`src/rtl/axicb_mst_switch_wr_arb_if.sv`:
```
// Write-channel bundle between four master-side switches and one slave port.
// The slave modport is the switch itself; the master modport is its environment.
interface axicb_mst_switch_wr_arb_if #(
  parameter int AXI_ADDR_W = 8,
  parameter int AXI_ID_W   = 8,
  parameter int MST_NB     = 4,
  parameter int AWCH_W     = AXI_ADDR_W,
  parameter int WCH_W      = 8,
  parameter int BCH_W      = AXI_ID_W + 2
);
  logic [MST_NB-1:0]        i_awvalid;
  logic [MST_NB-1:0]        i_awready;
  logic [MST_NB*AWCH_W-1:0] i_awch;
  logic [MST_NB-1:0]        i_wvalid;
  logic [MST_NB-1:0]        i_wready;
  logic [MST_NB-1:0]        i_wlast;
  logic [MST_NB*WCH_W-1:0]  i_wch;
  logic [MST_NB-1:0]        i_bvalid;
  logic [MST_NB-1:0]        i_bready;
  logic [BCH_W-1:0]         i_bch;
  logic                     o_awvalid;
  logic                     o_awready;
  logic [AWCH_W-1:0]        o_awch;
  logic                     o_wvalid;
  logic                     o_wready;
  logic                     o_wlast;
  logic [WCH_W-1:0]         o_wch;
  logic                     o_bvalid;
  logic                     o_bready;
  logic [BCH_W-1:0]         o_bch;

  modport slave (
    input  i_awvalid, i_awch, i_wvalid, i_wlast, i_wch, i_bready,
    input  o_awready, o_wready, o_bvalid, o_bch,
    output i_awready, i_wready, i_bvalid, i_bch,
    output o_awvalid, o_awch, o_wvalid, o_wlast, o_wch, o_bready
  );

  modport master (
    output i_awvalid, i_awch, i_wvalid, i_wlast, i_wch, i_bready,
    output o_awready, o_wready, o_bvalid, o_bch,
    input  i_awready, i_wready, i_bvalid, i_bch,
    input  o_awvalid, o_awch, o_wvalid, o_wlast, o_wch, o_bready
  );
endinterface

```
`src/rtl/axicb_mst_switch_wr_arb.sv`:
```
// Slave-side AXI write switch: round-robin AW arbitration over four masters, W steered
// in AW grant order through a small FIFO, B routed back to the issuing master by ID.
module axicb_mst_switch_wr_arb #(
  parameter int                  AXI_ADDR_W    = 8,
  parameter int                  AXI_ID_W      = 8,
  parameter int                  MST_NB        = 4,
  parameter logic [AXI_ID_W-1:0] MST_ID_SEL    = 8'h30,
  parameter logic [AXI_ID_W-1:0] MST0_ID_MASK  = 8'h00,
  parameter logic [AXI_ID_W-1:0] MST1_ID_MASK  = 8'h10,
  parameter logic [AXI_ID_W-1:0] MST2_ID_MASK  = 8'h20,
  parameter logic [AXI_ID_W-1:0] MST3_ID_MASK  = 8'h30,
  parameter int                  WFIFO_DEPTH_W = 3,
  parameter int                  AWCH_W        = AXI_ADDR_W,
  parameter int                  WCH_W         = 8
) (
  input  logic                        aclk,
  input  logic                        srst,
  axicb_mst_switch_wr_arb_if.slave    bus
);

  typedef enum logic [0:0] {S_IDLE = 1'b0, S_BUSY = 1'b1} state_e;

  localparam int MST_W = $clog2(MST_NB);
  localparam int DEPTH = 1 << WFIFO_DEPTH_W;
  localparam logic [WFIFO_DEPTH_W:0] CNT_FULL = (WFIFO_DEPTH_W + 1)'(DEPTH);

  function automatic logic [AXI_ID_W-1:0] mst_mask(input logic [MST_W-1:0] n);
    logic [AXI_ID_W-1:0] m;
    case (n)
      2'd0:    m = MST0_ID_MASK;
      2'd1:    m = MST1_ID_MASK;
      2'd2:    m = MST2_ID_MASK;
      default: m = MST3_ID_MASK;
    endcase
    return m;
  endfunction

  state_e                   state_q, state_d;
  logic [MST_W-1:0]         grant_q, grant_d;
  logic [MST_W-1:0]         rr_ptr_q, rr_ptr_d;
  logic [MST_W-1:0]         fifo_q [DEPTH];
  logic [MST_W-1:0]         fifo_d [DEPTH];
  logic [WFIFO_DEPTH_W-1:0] wr_ptr_q, wr_ptr_d;
  logic [WFIFO_DEPTH_W-1:0] rd_ptr_q, rd_ptr_d;
  logic [WFIFO_DEPTH_W:0]   cnt_q, cnt_d;
  logic                     full_q, full_d;
  logic                     empty_q, empty_d;
  logic                     rst_dly_q, rst_dly_d;

  logic                     block_s;
  logic                     found_s;
  logic [MST_W-1:0]         pick_s, scan_s, head_s, b_sel_s;
  logic                     aw_valid_s, aw_push_s;
  logic [MST_NB-1:0]        aw_ready_s, w_ready_s, b_valid_s;
  logic                     w_valid_s, w_last_s, w_pop_s;
  logic                     b_hit_s, b_ready_s;
  logic [AXI_ID_W-1:0]      b_id_s;

  // Handshake outputs are held low during reset and for the cycle right after it.
  assign block_s = srst | rst_dly_q;
  assign head_s  = fifo_q[rd_ptr_q];
  assign b_id_s  = bus.o_bch[AXI_ID_W-1:0];

  // AW arbiter: pick in IDLE, hold the grant in BUSY until the slave accepts.
  always_comb begin
    state_d    = state_q;
    grant_d    = grant_q;
    rr_ptr_d   = rr_ptr_q;
    aw_valid_s = 1'b0;
    aw_ready_s = '0;
    aw_push_s  = 1'b0;
    found_s    = 1'b0;
    pick_s     = rr_ptr_q;
    scan_s     = rr_ptr_q;
    case (state_q)
      S_IDLE: begin
        for (int k = 0; k < MST_NB; k++) begin
          scan_s = rr_ptr_q + MST_W'(k);
          if (!found_s && bus.i_awvalid[scan_s]) begin
            found_s = 1'b1;
            pick_s  = scan_s;
          end else begin
            found_s = found_s;
          end
        end
        if (found_s) begin
          grant_d = pick_s;
          state_d = S_BUSY;
        end else begin
          state_d = S_IDLE;
        end
      end
      S_BUSY: begin
        aw_valid_s          = bus.i_awvalid[grant_q] & ~full_q & ~block_s;
        aw_ready_s[grant_q] = bus.o_awready & ~full_q & ~block_s;
        if (aw_valid_s && bus.o_awready) begin
          aw_push_s = 1'b1;
          rr_ptr_d  = grant_q + MST_W'(1);
          state_d   = S_IDLE;
        end else begin
          state_d   = S_BUSY;
        end
      end
      default: state_d = S_IDLE;
    endcase
  end

  // W steering from the FIFO head; the burst retires on its last beat.
  always_comb begin
    w_valid_s = 1'b0;
    w_last_s  = 1'b0;
    w_ready_s = '0;
    w_pop_s   = 1'b0;
    if (!empty_q && !block_s) begin
      w_valid_s         = bus.i_wvalid[head_s];
      w_last_s          = bus.i_wlast[head_s];
      w_ready_s[head_s] = bus.o_wready;
      w_pop_s           = w_valid_s & bus.o_wready & w_last_s;
    end else begin
      w_pop_s           = 1'b0;
    end
  end

  // Grant FIFO bookkeeping; full/empty are registered so AW never sees a same-cycle pop.
  always_comb begin
    fifo_d    = fifo_q;
    wr_ptr_d  = wr_ptr_q;
    rd_ptr_d  = rd_ptr_q;
    rst_dly_d = srst;
    if (aw_push_s) begin
      fifo_d[wr_ptr_q] = grant_q;
      wr_ptr_d         = wr_ptr_q + WFIFO_DEPTH_W'(1);
    end else begin
      wr_ptr_d         = wr_ptr_q;
    end
    if (w_pop_s) begin
      rd_ptr_d = rd_ptr_q + WFIFO_DEPTH_W'(1);
    end else begin
      rd_ptr_d = rd_ptr_q;
    end
    case ({aw_push_s, w_pop_s})
      2'b10:   cnt_d = cnt_q + (WFIFO_DEPTH_W + 1)'(1);
      2'b01:   cnt_d = cnt_q - (WFIFO_DEPTH_W + 1)'(1);
      default: cnt_d = cnt_q;
    endcase
    full_d  = (cnt_d == CNT_FULL);
    empty_d = (cnt_d == '0);
  end

  // B routing by ID; lowest matching master wins, unmatched responses are sunk.
  always_comb begin
    b_hit_s   = 1'b0;
    b_sel_s   = '0;
    b_valid_s = '0;
    b_ready_s = 1'b0;
    for (int n = MST_NB - 1; n >= 0; n--) begin
      if ((b_id_s & MST_ID_SEL) == mst_mask(MST_W'(n))) begin
        b_hit_s = 1'b1;
        b_sel_s = MST_W'(n);
      end else begin
        b_hit_s = b_hit_s;
      end
    end
    if (block_s) begin
      b_ready_s = 1'b0;
    end else if (b_hit_s) begin
      b_valid_s[b_sel_s] = bus.o_bvalid;
      b_ready_s          = bus.i_bready[b_sel_s];
    end else begin
      b_ready_s = 1'b1;
    end
  end

  // State registers with synchronous reset.
  always_ff @(posedge aclk) begin
    if (srst) begin
      state_q   <= S_IDLE;
      grant_q   <= '0;
      rr_ptr_q  <= '0;
      wr_ptr_q  <= '0;
      rd_ptr_q  <= '0;
      cnt_q     <= '0;
      full_q    <= 1'b0;
      empty_q   <= 1'b1;
      rst_dly_q <= 1'b1;
      for (int i = 0; i < DEPTH; i++) fifo_q[i] <= '0;
    end else begin
      state_q   <= state_d;
      grant_q   <= grant_d;
      rr_ptr_q  <= rr_ptr_d;
      wr_ptr_q  <= wr_ptr_d;
      rd_ptr_q  <= rd_ptr_d;
      cnt_q     <= cnt_d;
      full_q    <= full_d;
      empty_q   <= empty_d;
      rst_dly_q <= rst_dly_d;
      fifo_q    <= fifo_d;
    end
  end

  assign bus.o_awvalid = aw_valid_s;
  assign bus.i_awready = aw_ready_s;
  assign bus.o_awch    = bus.i_awch[grant_q * AWCH_W +: AWCH_W];
  assign bus.o_wvalid  = w_valid_s;
  assign bus.o_wlast   = w_last_s;
  assign bus.i_wready  = w_ready_s;
  assign bus.o_wch     = bus.i_wch[head_s * WCH_W +: WCH_W];
  assign bus.i_bvalid  = b_valid_s;
  assign bus.o_bready  = b_ready_s;
  assign bus.i_bch     = bus.o_bch;

endmodule

```
`src/flat_wrapper.sv`:
```
// flat-port wrapper written by rule: the top's interface ports become plain ports
module axicb_mst_switch_wr_arb_flat 
#(
  parameter int                  AXI_ADDR_W    = 8,
  parameter int                  AXI_ID_W      = 8,
  parameter int                  MST_NB        = 4,
  parameter logic [AXI_ID_W-1:0] MST_ID_SEL    = 8'h30,
  parameter logic [AXI_ID_W-1:0] MST0_ID_MASK  = 8'h00,
  parameter logic [AXI_ID_W-1:0] MST1_ID_MASK  = 8'h10,
  parameter logic [AXI_ID_W-1:0] MST2_ID_MASK  = 8'h20,
  parameter logic [AXI_ID_W-1:0] MST3_ID_MASK  = 8'h30,
  parameter int                  WFIFO_DEPTH_W = 3,
  parameter int                  AWCH_W        = AXI_ADDR_W,
  parameter int                  WCH_W         = 8
)
  (aclk, srst, bus_i_awvalid, bus_i_awch, bus_i_wvalid, bus_i_wlast, bus_i_wch, bus_i_bready, bus_o_awready, bus_o_wready, bus_o_bvalid, bus_o_bch, bus_i_awready, bus_i_wready, bus_i_bvalid, bus_i_bch, bus_o_awvalid, bus_o_awch, bus_o_wvalid, bus_o_wlast, bus_o_wch, bus_o_bready);
  axicb_mst_switch_wr_arb_if #(.AXI_ADDR_W(AXI_ADDR_W), .AXI_ID_W(AXI_ID_W), .MST_NB(MST_NB), .AWCH_W(AWCH_W), .WCH_W(WCH_W)) bus_i ();
  input  logic aclk;
  input  logic srst;
  input wire logic [$bits(bus_i.i_awvalid)-1:0] bus_i_awvalid;
  input wire logic [$bits(bus_i.i_awch)-1:0] bus_i_awch;
  input wire logic [$bits(bus_i.i_wvalid)-1:0] bus_i_wvalid;
  input wire logic [$bits(bus_i.i_wlast)-1:0] bus_i_wlast;
  input wire logic [$bits(bus_i.i_wch)-1:0] bus_i_wch;
  input wire logic [$bits(bus_i.i_bready)-1:0] bus_i_bready;
  input wire logic [$bits(bus_i.o_awready)-1:0] bus_o_awready;
  input wire logic [$bits(bus_i.o_wready)-1:0] bus_o_wready;
  input wire logic [$bits(bus_i.o_bvalid)-1:0] bus_o_bvalid;
  input wire logic [$bits(bus_i.o_bch)-1:0] bus_o_bch;
  output wire logic [$bits(bus_i.i_awready)-1:0] bus_i_awready;
  output wire logic [$bits(bus_i.i_wready)-1:0] bus_i_wready;
  output wire logic [$bits(bus_i.i_bvalid)-1:0] bus_i_bvalid;
  output wire logic [$bits(bus_i.i_bch)-1:0] bus_i_bch;
  output wire logic [$bits(bus_i.o_awvalid)-1:0] bus_o_awvalid;
  output wire logic [$bits(bus_i.o_awch)-1:0] bus_o_awch;
  output wire logic [$bits(bus_i.o_wvalid)-1:0] bus_o_wvalid;
  output wire logic [$bits(bus_i.o_wlast)-1:0] bus_o_wlast;
  output wire logic [$bits(bus_i.o_wch)-1:0] bus_o_wch;
  output wire logic [$bits(bus_i.o_bready)-1:0] bus_o_bready;
  assign bus_i.i_awvalid = bus_i_awvalid;
  assign bus_i.i_awch = bus_i_awch;
  assign bus_i.i_wvalid = bus_i_wvalid;
  assign bus_i.i_wlast = bus_i_wlast;
  assign bus_i.i_wch = bus_i_wch;
  assign bus_i.i_bready = bus_i_bready;
  assign bus_i.o_awready = bus_o_awready;
  assign bus_i.o_wready = bus_o_wready;
  assign bus_i.o_bvalid = bus_o_bvalid;
  assign bus_i.o_bch = bus_o_bch;
  assign bus_i_awready = bus_i.i_awready;
  assign bus_i_wready = bus_i.i_wready;
  assign bus_i_bvalid = bus_i.i_bvalid;
  assign bus_i_bch = bus_i.i_bch;
  assign bus_o_awvalid = bus_i.o_awvalid;
  assign bus_o_awch = bus_i.o_awch;
  assign bus_o_wvalid = bus_i.o_wvalid;
  assign bus_o_wlast = bus_i.o_wlast;
  assign bus_o_wch = bus_i.o_wch;
  assign bus_o_bready = bus_i.o_bready;
  axicb_mst_switch_wr_arb #(.AXI_ADDR_W(AXI_ADDR_W), .AXI_ID_W(AXI_ID_W), .MST_NB(MST_NB), .MST_ID_SEL(MST_ID_SEL), .MST0_ID_MASK(MST0_ID_MASK), .MST1_ID_MASK(MST1_ID_MASK), .MST2_ID_MASK(MST2_ID_MASK), .MST3_ID_MASK(MST3_ID_MASK), .WFIFO_DEPTH_W(WFIFO_DEPTH_W), .AWCH_W(AWCH_W), .WCH_W(WCH_W)) u_core (.aclk(aclk), .srst(srst), .bus(bus_i));
endmodule
```
`config.mk`:
```
export PLATFORM = ihp-sg13g2
export DESIGN_NAME = axicb_mst_switch_wr_arb_flat
export DESIGN_NICKNAME = d
export VERILOG_FILES = /design/src/rtl/axicb_mst_switch_wr_arb_if.sv /design/src/rtl/axicb_mst_switch_wr_arb.sv /design/src/flat_wrapper.sv
export SDC_FILE = /design/constraint.sdc
export NUM_CORES = 1
export LEC_CHECK = 0
export BUFFER_PORTS_ARGS = -buffer_cell sg13g2_buf_2
export CAP_MARGIN = 0
export CORE_MARGIN = 25
export CORE_UTILIZATION = 25
export DETAILED_ROUTE_END_ITERATION = 8
export PLACE_DENSITY = 0.5
export SLEW_MARGIN = 20
export SYNTH_ARGS = -nofsm -noshare
export SYNTH_HDL_FRONTEND = slang
export SYNTH_SLANG_ARGS = --single-unit
```
`constraint.sdc`:
```
create_clock -name aclk -period 2.3 [get_ports aclk]
set_input_delay 0.115 -clock aclk [delete_from_list [all_inputs] [get_ports aclk]]
set_output_delay 0.115 -clock aclk [all_outputs]
set_load 0.02 [all_outputs]
```
# Word-level counts from Yosys, hierarchy flattened
# Index checks and enable logic that the tools add are counted.
[totals]
register_bits = 34
word_cells = 143
inputBits = 95
out_inout_bits = 42
[classes]
mux = 64
magnitude_cmp = 13
n_bitwise = 15
eq_ne = 6
n_reduce_logical = 18
shifts = 2
add_sub_neg = 8
[op_table]
columns = ["operator", "count"]
rows = [
  ["variable part select 32 x 6 -> 8 bit", 2],
  ["two-way mux 1 bit", 34],
  ["< comparator 2 x 3 -> 1 bit (second input constant)", 7],
  ["two-way mux 2 bit", 10],
  ["binary-select mux 1 bit (select 2 bit)", 8],
  ["bitwise mux 16 bit", 1],
  ["two-way mux 4 bit", 4],
  ["AND 4 bit", 3],
  ["logical AND 1 bit", 9],
  [">= comparator 4 bit (second input constant)", 2],
  ["zero test 8 bit", 1],
  ["inverter 3 -> 4 bit", 2],
  ["one-hot mux 4 bit (2 select lines)", 1],
  ["adder 3 x 1 -> 3 bit (second input constant)", 2],
  ["AND 1 bit", 6],
  ["binary-select mux 2 bit (select 3 bit)", 1],
  ["demux 1 bit (select 2 bit)", 3],
  ["demux 2 bit (select 3 bit)", 1],
  ["== test 2 bit (second input constant)", 3],
  [">= comparator 2 x 1 -> 1 bit (second input constant)", 3],
  ["zero test 1 bit", 5],
  ["adder 2 x 1 -> 2 bit (second input constant)", 2],
  ["adder 2 bit (second input constant)", 2],
  ["adder 4 x 1 -> 4 bit (second input constant)", 1],
  ["9 further kinds", 13],
]

# Depth between registers and ports, before layout
# Gate-level depths: netlist (run 1).
[logic_depth]
word_depth = 18
mapped_depth = 9
mapped_depth_nobuf = 7

# Worst setup path before layout (run 1)
# Ideal clock, no wire load.
[synth_timing]
kind = "register -> register"
from = "register u_core.rd_ptr_q[0]"
to = "register u_core.cnt_q[2]"
stages_incl_launch_ff = 9
arrival_ns = 1.394
setup_ns = 0.127
period_less_slack_ns = 1.521
setup_slack_ns = 0.779
t_required_ns = 2.173
path_cell_list = "dfrbpq_1 mux4_1 mux2_2 mux4_1 nand3_1 buf_4 or4_1 a21o_1 a21oi_1"
[synth_via]
elab_chain_cells = 11
elab_cells_between_ends = 14
[synth_rtl]
columns = ["element", "line", "text"]
rows = [
  ["start, declared", "axicb_mst_switch_wr_arb.sv:44", "logic [WFIFO_DEPTH_W-1:0] rd_ptr_q, rd_ptr_d;"],
  ["start signal, assigned", "axicb_mst_switch_wr_arb.sv:192", "rd_ptr_q <= rd_ptr_d;"],
  ["inverter 3 -> 4 bit (not written as such) (*)", "axicb_mst_switch_wr_arb.sv:61", "assign head_s = fifo_q[rd_ptr_q];"],
  ["binary-select mux 2 bit (select 3 bit) (*)", "axicb_mst_switch_wr_arb.sv:61", ""],
  ["two-way mux 2 bit (not written as such) (*) (2 in a row)", "axicb_mst_switch_wr_arb.sv:61", ""],
  ["binary-select mux 1 bit (select 2 bit)", "axicb_mst_switch_wr_arb.sv:115", "w_valid_s = bus.i_wvalid[head_s];"],
  ["two-way mux 1 bit (not written as such)", "axicb_mst_switch_wr_arb.sv:115", ""],
  ["AND 1 bit", "axicb_mst_switch_wr_arb.sv:118", "w_pop_s = w_valid_s & bus.o_wready & w_last_s;"],
  ["AND 1 bit (*)", "axicb_mst_switch_wr_arb.sv:118", ""],
  ["two-way mux 1 bit (*)", "axicb_mst_switch_wr_arb.sv:114", "if (!empty_q && !block_s) begin"],
  ["== test 2 x 1 -> 1 bit or == test 2 bit (tied branches)", "axicb_mst_switch_wr_arb.sv:141", "case ({aw_push_s, w_pop_s})"],
  ["one-hot mux 4 bit (2 select lines) (*)", "axicb_mst_switch_wr_arb.sv:141", ""],
  ["end signal, assigned", "axicb_mst_switch_wr_arb.sv:193", "cnt_q <= cnt_d;"],
  ["end, declared", "axicb_mst_switch_wr_arb.sv:45", "logic [WFIFO_DEPTH_W:0] cnt_q, cnt_d;"],
]
# Mark *: on every way between the ends. The rest lies on a longest branch, timed or not. The select of a mux whose other input is x is not followed.
# A chain may end at the register's enable or synchronous reset.

# Worst setup path after layout (run 1)
[layout_timing]
from = "register u_core.rd_ptr_q[0]"
to = "register u_core.cnt_q[1]"
# Same word-level chain as after synthesis.

==> impl_metrics.yaml, run 1 <==
placed_design:
  dp_hpwl_mm: 10.2
  place_area_um2: 5710
  dp_cells: 398
  globalplace.congestion: 0.632
  io_buffer_count: 120
setup_path:
  timing.rr.end: "u_core.cnt_q[1]$_SDFF_PP0_"
  ff2ff_setup_slack_ps: 440
  arrival_ps: 1970
  cp_data_required_time_ps: 2410
  crit_path_start_kind: "flip-flop"
  cp_top_family: "multiplexers"
  critPathMostFrequentCell: "mux4_1"
  crit_chain: "mux4_1, mux2_2, mux4_1, nand3_1, buf_2, mux2_1, nand3b_1, o21ai_1"
  crit_path_end_kind: "flip-flop"
  r2r_cells: 8
  worst-path-buf-inv: 1
  cp_max_fo: 8
  r2r_start: "u_core.rd_ptr_q[0]$_SDFFE_PP0P_"
  critPathKind: "flip-flop to flip-flop"
  critical_path.max_stage_delay_ps: 320
  slowest_stage: "nand3_1"
logic_synthesis:
  synth_flop_cell: "dfrbpq_1"
  synthesis.area_um2: 4480
  synth.avg_cell_area_um2: 17.6
  synth_xor_area_frac: 0.0259
  muxShareOfSynthArea: 0.262
  netlist_instances: 255
  synthSimpleGateAreaFrac: 0.229
  yosysUniqueCellTypes: 33
  synth_comb_area_leader: "multiplexers"
  yosys_warnings: 1
  synth-seq-area-share: 0.372
  ys_seq_elements: 34
  synth_compound_area_frac: 0.0514
outcome:
  outcome: "finished clean"
timing:
  fin_crit_ps: 1860
  fin_crit_sh: 0.811
  fin_setup_tns_ps: 0
  maxSlewViolCount: 0
  drv_fanout: 0
  max_slew_margin: 0.843
  setup_viol_count_final: 0
  rsz0062_at_grt: "false"
  skew_ps: 4.40
  final-hold-violation-count: 0
  worstMarginPinSlew_ps: 394
  fmax_mhz: 536
drt:
  avgViaCountPerCell: 5.54
  wl_mm: 11.9
  antenna_left: 0
  wl_per_cell_um: 28.7
  drt_iter0_markers: 97
  vias: 2292
  drtPass1Iterations: 4
  drcViolationCount: 0
min_path:
  worstHoldStart: "bus_o_bch[1]"
  hold_path_end: "bus_i_bch[1]"
  hold_path_depth: 0
  hp-class: "input port to output port"
grt:
  grt_max_degree: 9
  grt_pass1_wl_mm: 17.9
  grt_pass1_vias: 2559
  antenna_found_initial: 0
  grt.total_usage: 0.0479
  gr-total-overflow: 0
pwr:
  vdd_ir_drop_max_mv: 3.46
  power_density_nw_per_um2: 220
  p_leak_nw: 757
  fin_total_pwr_mw: 1.30
job:
  maxCapViolations: 0
floorplan:
  placementRows: 35
  tap_cells: 0
  core_area_um2: 17700
  fp.dieH_um: 184
  die_area_um2: 33800
  boundaryPins: 137
  die_w_um: 184
  start_util: 0.254
layout:
  multi_input_area_um2: 2550
  register_area_um2: 1670
  final_area_um2: 5890
  nets: 505
  layout-drive-gt1-share: 0.326
  layout.cells.non_filler: 414
  syn_to_final_growth_pct: 31.5
  final_util: 0.334
  diodes: 0
  fill_cells: 1195
clock_network:
  cts_tree: "done"
  cts.clk_slew.worst_paths_ps: 40
  ctsRootBufferMaster: "buf_4"
  cts_max_level: 3
  cts_inserted_buffers: 9
  cts.path.max_buffers: 2
  cts_setup_buffers: 0
  clkSinkCount: 34
  cts_resized: 0
  clock_latency_ps: 230
-- state kept, by name (all words and copies together) (netlist names) --
name,flops
u_core.rst_dly_q,1
u_core.full_q,1
u_core.fifo_q,16
u_core.cnt_q,4
u_core.state_q,1
u_core.grant_q,2
u_core.rr_ptr_q,2
u_core.wr_ptr_q,3
u_core.empty_q,1
u_core.rd_ptr_q,3
-- cell usage after synthesis, types with 2 or more instances --
| master | instances | area, µm² |
|---|---|---|
| o21ai_1 | 5 | 45.4 |
| nor2b_1 | 16 | 145 |
| a21o_1 | 2 | 25.4 |
| buf_1 | 23 | 167 |
| nand2b_1 | 9 | 81.6 |
| nor2_2 | 2 | 21.8 |
| or3_1 | 3 | 38.1 |
| mux2_1 | 12 | 218 |
| and2_1 | 7 | 63.5 |
| mux2_2 | 2 | 39.9 |
| xnor2_1 | 7 | 102 |
| nand3_1 | 12 | 109 |
| nand4_1 | 4 | 43.5 |
| inv_1 | 9 | 49.0 |
| dfrbpq_1 | 34 | 1670 |
| mux4_1 | 24 | 914 |
| and3_1 | 2 | 25.4 |
| nor2_1 | 25 | 181 |
| nor3_1 | 11 | 99.8 |
| nand2_1 | 16 | 116 |
| nor4_1 | 2 | 21.8 |
| nand3b_1 | 2 | 25.4 |
| a22oi_1 | 3 | 32.5 |
| a21oi_1 | 14 | 127 |
-- area by class of cell --
type                            count  share of cell area
Clock buffer                        9              0.0222
Clock inverter                      6             0.00554
Sequential cell                    34               0.283
Tie cell                           34              0.0419
Timing Repair Buffer              137               0.208
Multi-Input combinational cell    185               0.432
Inverter                            9             0.00831
-- metrics by stage --
stage          hold slack [ps]  setup slack [ps]
3_5_place_dp               230               437
6_report                   230               435
5_1_grt                    230               303
3_3_place_gp               230               452
2_1_floorplan              147               779
4_1_cts                   2.50               425
-- worst max path at each step --
stage	start	to	slack (ps)	cells past startpoint
after global placement	u_core.rd_ptr_q[0]$_SDFFE_PP0P_	u_core.cnt_q[1]$_SDFF_PP0_	450	8
after detailed placement	u_core.rd_ptr_q[0]$_SDFFE_PP0P_	u_core.cnt_q[0]$_SDFF_PP0_	440	7
final	u_core.rd_ptr_q[0]$_SDFFE_PP0P_	u_core.cnt_q[1]$_SDFF_PP0_	440	8
after floorplan	u_core.rd_ptr_q[0]$_SDFFE_PP0P_	u_core.cnt_q[2]$_SDFF_PP0_	780	8
after global routing	u_core.rd_ptr_q[0]$_SDFFE_PP0P_	u_core.cnt_q[0]$_SDFF_PP0_	300	7
after CTS	u_core.rd_ptr_q[0]$_SDFFE_PP0P_	u_core.cnt_q[1]$_SDFF_PP0_	420	8
-- report_power, final --
part	total (mW)	internal, mW	switching (mW)
Combinational	0.187	0.100	0.0867
Clock	0.303	0.151	0.151
Sequential	0.808	0.803	0.00511
-- routing by layer --
layer	GRT usage	share of wire	routed length, µm	vias up
Metal1	-	-	-	1229
Metal4	0.000267	0.0028	33	0
Metal5	0	0	0	-
Metal3	0.0903	0.55	6500	20
Metal2	0.102	0.45	5360	1043
-- cells by family (layout without fill, tap and decap cells) --
logic type	count (synthesis)	in the layout
AND/OR/NAND/NOR	115	115
multiplexers	38	38
buffers and inverters	35	161
flip-flops	34	34
AO/OA/AOI/OAI	24	24
XOR/XNOR	8	8
other	1	34
-- repair_timing --
item                                    CTS  global route
endpoints found under the setup margin    0             0
endpoints found under the hold margin     0             1
hold buffers                              0             1
-- layout by cell type (no fill, tap or decap), types with 2 or more instances in the layout --
master    Yosys  routed
nand2_1      16      16
a21o_1        2       2
mux2_2        2       2
inv_1         9      15
xnor2_1       7       7
nand3_1      12      12
buf_2         1     121
nand2b_1      9       9
nor2_2        2       2
tiehi         1      34
a22oi_1       3       3
dfrbpq_1     34      34
or3_1         3       3
buf_1        23      15
and3_1        2       2
a21oi_1      14      14
nand4_1       4       4
mux4_1       24      24
nor3_1       11      11
and2_1        7       7
nor2b_1      16      16
nor2_1       25      25
nor4_1        2       2
nand3b_1      2       2
mux2_1       12      12
o21ai_1       5       5
buf_4         1       9
No activity file was read; power rests on OpenSTA's default activity.
==> run 2, diff against run 1 <==
==> constraint.sdc (replaced) <==
create_clock -name aclk -period 1.9 [get_ports aclk]
set_input_delay 0.095 -clock aclk [delete_from_list [all_inputs] [get_ports aclk]]
set_output_delay 0.095 -clock aclk [all_outputs]
set_load 0.02 [all_outputs]
==> impl_metrics.yaml, run 2 (synthesis results as in run 1) <==
outcome:
  outcome: "finished clean"
timing:
  maxSlewViolCount: 0
  setup_viol_count_final: 0
  max_slew_margin: 0.838
  rsz0062_at_grt: "false"
  skew_ps: 5.67
  fin_crit_sh: 0.876
  timing.hold.ws_ps: 190
  worstMarginPinSlew_ps: 406
  final-hold-violation-count: 0
  fin_crit_ps: 1660
  drv_fanout: 0
  fin_setup_tns_ps: 0
  fmax_mhz: 601
layout:
  fill_cells: 1166
  largest-register: "u_core.fifo_q"
  layout-drive-gt1-share: 0.325
  diodes: 0
  final_common_cell: "buf_2"
  final_cell_mix: "121 x buf_2, 34 x dfrbpq_1, 34 x tiehi, 25 x nor2_1, 24 x mux4_1"
  nets: 507
  syn_to_final_growth_pct: 31.8
  largest_register_ffs: 16
  reg.largest.list: "u_core.fifo_q x16, u_core.cnt_q x4"
grt:
  antenna_found_initial: 0
  grt_max_degree: 9
  gr-total-overflow: 0
  grt_pass1_vias: 2491
  grt_pass1_wl_mm: 17.8
  grt.total_usage: 0.0478
clock_network:
  cts_max_level: 3
  cts_inserted_buffers: 9
  ctsRootBufferMaster: "buf_4"
  clkSinkCount: 34
  clock_latency_ps: 230
  cts.clk_slew.worst_paths_ps: 40
  cts_resized: 0
  cts_setup_buffers: 0
  ctsHoldBuffers: 0
  cts.path.max_buffers: 2
  cts_tree: "done"
setup_path:
  critPathKind: "flip-flop to flip-flop"
  ff2ff_setup_slack_ps: 240
  timing.rr.end: "u_core.empty_q$_SDFF_PP1_"
  crit_path_end_kind: "flip-flop"
  r2r_cells: 8
  cp_max_fo: 8
  crit_path_start_kind: "flip-flop"
  arrival_ps: 1780
  r2r_start: "u_core.rd_ptr_q[0]$_SDFFE_PP0P_"
  cp_data_required_time_ps: 2020
drt:
  drtPass1Iterations: 4
  avgViaCountPerCell: 5.49
  wl_per_cell_um: 28.4
  wl_mm: 11.8
  antenna_left: 0
  drcViolationCount: 0
  vias: 2285
  drt_iter0_markers: 73
floorplan:
  die_w_um: 184
  boundaryPins: 137
  tap_cells: 0
  die_area_um2: 33800
  start_util: 0.254
  fp.dieH_um: 184
  placementRows: 35
  core_area_um2: 17700
min_path:
  hold_path_depth: 0
  hp-class: "input port to output port"
  hold_path_end: "bus_i_bch[1]"
  worstHoldStart: "bus_o_bch[1]"
placed_design:
  io_buffer_count: 120
  dp_hpwl_mm: 10.2
  globalplace.congestion: 0.631
pwr:
  vdd_ir_drop_max_mv: 2.44
  p_leak_nw: 761
  power_density_nw_per_um2: 265
job:
  maxCapViolations: 0
[run 2: changes by cell type in the layout (fill, tap and decap cells not counted), sizes merged]
cell,change
buf,+2
[run 2: metal layers]
layer	GRT usage	vias up	routed length [µm]
Metal1	-	1236	-
Metal4	0.000267	0	81
Metal2	0.102	1027	5210
Metal3	0.0901	22	6510
Metal5	0	-	0
[run 2: per-stage QoR]
step                      utilization  power, mW  worst slack (ps)  instances  cell area, µm²
after floorplan                     -       1.11               379        288            4720
after global placement          0.324       1.21               266        400            5730
after detailed placement        0.324       1.21               229        400            5730
after CTS                       0.334       1.58               230        415            5890
after global routing            0.335       1.63               127        416            5910
final                           0.335       1.56               235        416            5910
[run 2: critical path, stage by stage (launching register included)]
cell	delay, ps
dfrbpq_1	240
mux4_1	250
mux2_2	220
mux4_1	240
nand3_1	80
buf_2	130
xnor2_1	150
and3_1	120
or3_1	120
[run 2: worst max path at each step]
stage / start / endpoint / cells after the start
final: u_core.rd_ptr_q[0]$_SDFFE_PP0P_ / u_core.empty_q$_SDFF_PP1_ / 8
after global routing: u_core.rd_ptr_q[0]$_SDFFE_PP0P_ / u_core.empty_q$_SDFF_PP1_ / 8
after CTS: u_core.rd_ptr_q[0]$_SDFFE_PP0P_ / u_core.empty_q$_SDFF_PP1_ / 8
after detailed placement: u_core.rd_ptr_q[0]$_SDFFE_PP0P_ / u_core.empty_q$_SDFF_PP1_ / 8
after global placement: u_core.rd_ptr_q[0]$_SDFFE_PP0P_ / u_core.empty_q$_SDFF_PP1_ / 8
after floorplan: u_core.rd_ptr_q[0]$_SDFFE_PP0P_ / u_core.cnt_q[2]$_SDFF_PP0_ / 8
[run 2: final cells by class]
class,instances,area (µm²),share of cell area
clock buffers,9,131,0.0221
inverters,9,49.0,0.00829
tie cells,34,247,0.0418
clock inverters,6,32.7,0.00553
multi-input cells,185,2550,0.431
repair buffers,139,1240,0.209
flip-flops and latches,34,1670,0.282
[run 2: power by group]
| part | total (mW) | switching [mW] | internal (mW) |
|---|---|---|---|
| sequential | 0.979 | 0.00661 | 0.972 |
| clock | 0.360 | 0.177 | 0.183 |
| combinational | 0.225 | 0.104 | 0.121 |
| total | 1.56 | 0.288 | 1.28 |
==> run 3, diff against run 2 <==
==> constraint.sdc (replaced) <==
create_clock -name aclk -period 1.69 [get_ports aclk]
set_input_delay 0.0845 -clock aclk [delete_from_list [all_inputs] [get_ports aclk]]
set_output_delay 0.0845 -clock aclk [all_outputs]
set_load 0.02 [all_outputs]
==> impl_metrics.yaml, run 3 (synthesis results as in run 1) <==
layout:
  largest-register: "u_core.fifo_q"
  final_area_um2: 5970
  layout.cells.non_filler: 420
  final_common_cell: "buf_2"
  nets: 511
  syn_to_final_growth_pct: 33.1
  layout-drive-gt1-share: 0.333
  diodes: 0
  largest_register_ffs: 16
  final_cell_mix: "122 x buf_2, 34 x tiehi, 32 x dfrbpq_1, 25 x nor2_1, 24 x mux4_1"
  reg.largest.list: "u_core.fifo_q x16, u_core.cnt_q x4"
floorplan:
  placementRows: 35
  boundaryPins: 137
  die_w_um: 184
  die_area_um2: 33800
  start_util: 0.254
  core_area_um2: 17700
  fp.dieH_um: 184
  tap_cells: 0
outcome:
  outcome: "finished clean"
setup_path:
  arrival_ps: 1690
  cp_max_fo: 8
  crit_path_end_kind: "flip-flop"
  cp_data_required_time_ps: 1790
  critPathKind: "flip-flop to flip-flop"
  crit_path_start_kind: "flip-flop"
grt:
  gr-total-overflow: 0
  grt_pass1_wl_mm: 17.7
  grt_pass1_vias: 2492
  grt.total_usage: 0.0470
  antenna_found_initial: 0
  grt_max_degree: 9
clock_network:
  cts_tree: "done"
  clkSinkCount: 34
  cts_max_level: 3
  cts.clk_slew.worst_paths_ps: 40
  cts_inserted_buffers: 9
  cts.path.max_buffers: 2
  ctsRootBufferMaster: "buf_4"
  clock_latency_ps: 230
timing:
  fin_crit_ps: 1590
  setup_viol_count_final: 0
  fin_crit_sh: 0.941
  drv_fanout: 0
  rsz0062_at_grt: "true"
  fmax_mhz: 629
  maxSlewViolCount: 0
  max_slew_margin: 0.845
  skew_ps: 3.50
  final-hold-violation-count: 0
  worstMarginPinSlew_ps: 390
pwr:
  swShare: 0.183
  power_density_nw_per_um2: 295
  vdd_ir_drop_max_mv: 2.09
  p_int_mw: 1.44
  p_leak_nw: 755
  seqPwrFrac: 0.625
  switchingPower_uw: 322
  clkPwrFrac: 0.230
  power_frac_comb: 0.145
drt:
  drt_iter0_markers: 84
  wl_per_cell_um: 27.7
  drtPass1Iterations: 4
  vias: 2276
  wl_mm: 11.6
  avgViaCountPerCell: 5.42
  drcViolationCount: 0
  antenna_left: 0
placed_design:
  place_area_um2: 5760
  dp_hpwl_mm: 9.97
  io_buffer_count: 120
  globalplace.congestion: 0.633
  dp_cells: 403
job:
  maxCapViolations: 0
min_path:
  hp-class: "input port to output port"
-- run 3: cell types whose count changed in the layout (fill, tap and decap cells not counted) --
cell / delta
buf_1: +1
buf_2: +1
dfrbpq_2: +2
dfrbpq_1: -2
buf_4: +1
buf_8: +1
-- run 3: metal layers --
layer,up-vias,part of all wire,global-route usage,wire length (µm)
Metal1,1246,-,-,-
Metal2,1009,0.44,0.0995,5120
Metal3,21,0.55,0.0889,6430
Metal4,0,0.0077,0.000267,90
Metal5,-,0,0,0
-- run 3: timing repair --
| action | CTS | global route |
|---|---|---|
| setup endpoints to repair | 4 | 13 |
| resized for setup | 1 | 5 |
| pin swaps | 1 | 2 |
| setup buffers | 0 | 1 |
| endpoints found under the hold margin | 1 | 0 |
| hold buffers | 1 | 0 |
-- run 3: final cells by class --
type / count / area, µm²
multi-input combinational: 185 / 2550
clock inverter: 6 / 32.7
clock buffer: 9 / 131
inverter: 9 / 49.0
fill: 1173 / 11700
sequential: 34 / 1670
tie: 34 / 247
timing repair buffer: 143 / 1290
-- run 3: power by group through the flow --
| stage | sequential [mW] | clock [mW] | combinational (mW) |
|---|---|---|---|
| global placement | 1.11 | 0 | 0.250 |
| CTS | 1.10 | 0.421 | 0.255 |
| global route | 1.10 | 0.455 | 0.278 |
| floorplan | 1.11 | 0 | 0.142 |
| detailed placement | 1.11 | 0 | 0.253 |
| finish | 1.10 | 0.405 | 0.255 |
-- run 3: per-stage QoR --
stage,util,total power [mW],TNS [ps],hold WS [ps],setup WS [ps]
floorplan,-,1.25,0,117,169
global placement,0.327,1.36,0,169,67.3
detailed placement,0.327,1.36,0,169,15.4
CTS,0.337,1.77,0,169,0.864
global route,0.338,1.83,-50.9,169,-16.5
finish,0.338,1.76,0,169,99.1
-- run 3: path summary, 6_finish.rpt --
path | startpoint | end | slack [ps] | cells after the start
hold / removal | bus_o_bch[1] | bus_i_bch[1] | 170 | 0
setup / recovery | u_core.rd_ptr_q[0]$_SDFFE_PP0P_ | u_core.cnt_q[2]$_SDFF_PP0_ | 100 | 8
setup reg to reg | u_core.rd_ptr_q[0]$_SDFFE_PP0P_ | u_core.cnt_q[2]$_SDFF_PP0_ | 100 | 8
hold reg to reg | u_core.wr_ptr_q[0]$_SDFFE_PP0P_ | u_core.wr_ptr_q[0]$_SDFFE_PP0P_ | 310 | 2
-- run 3: critical path, cell delays in order, from the launching register on --
cell      delay (ps)
dfrbpq_2         220
mux4_1           230
mux2_2           160
mux4_1           220
nand3_1          150
buf_8            130
or4_1            170
a21o_1           120
a21oi_1           60
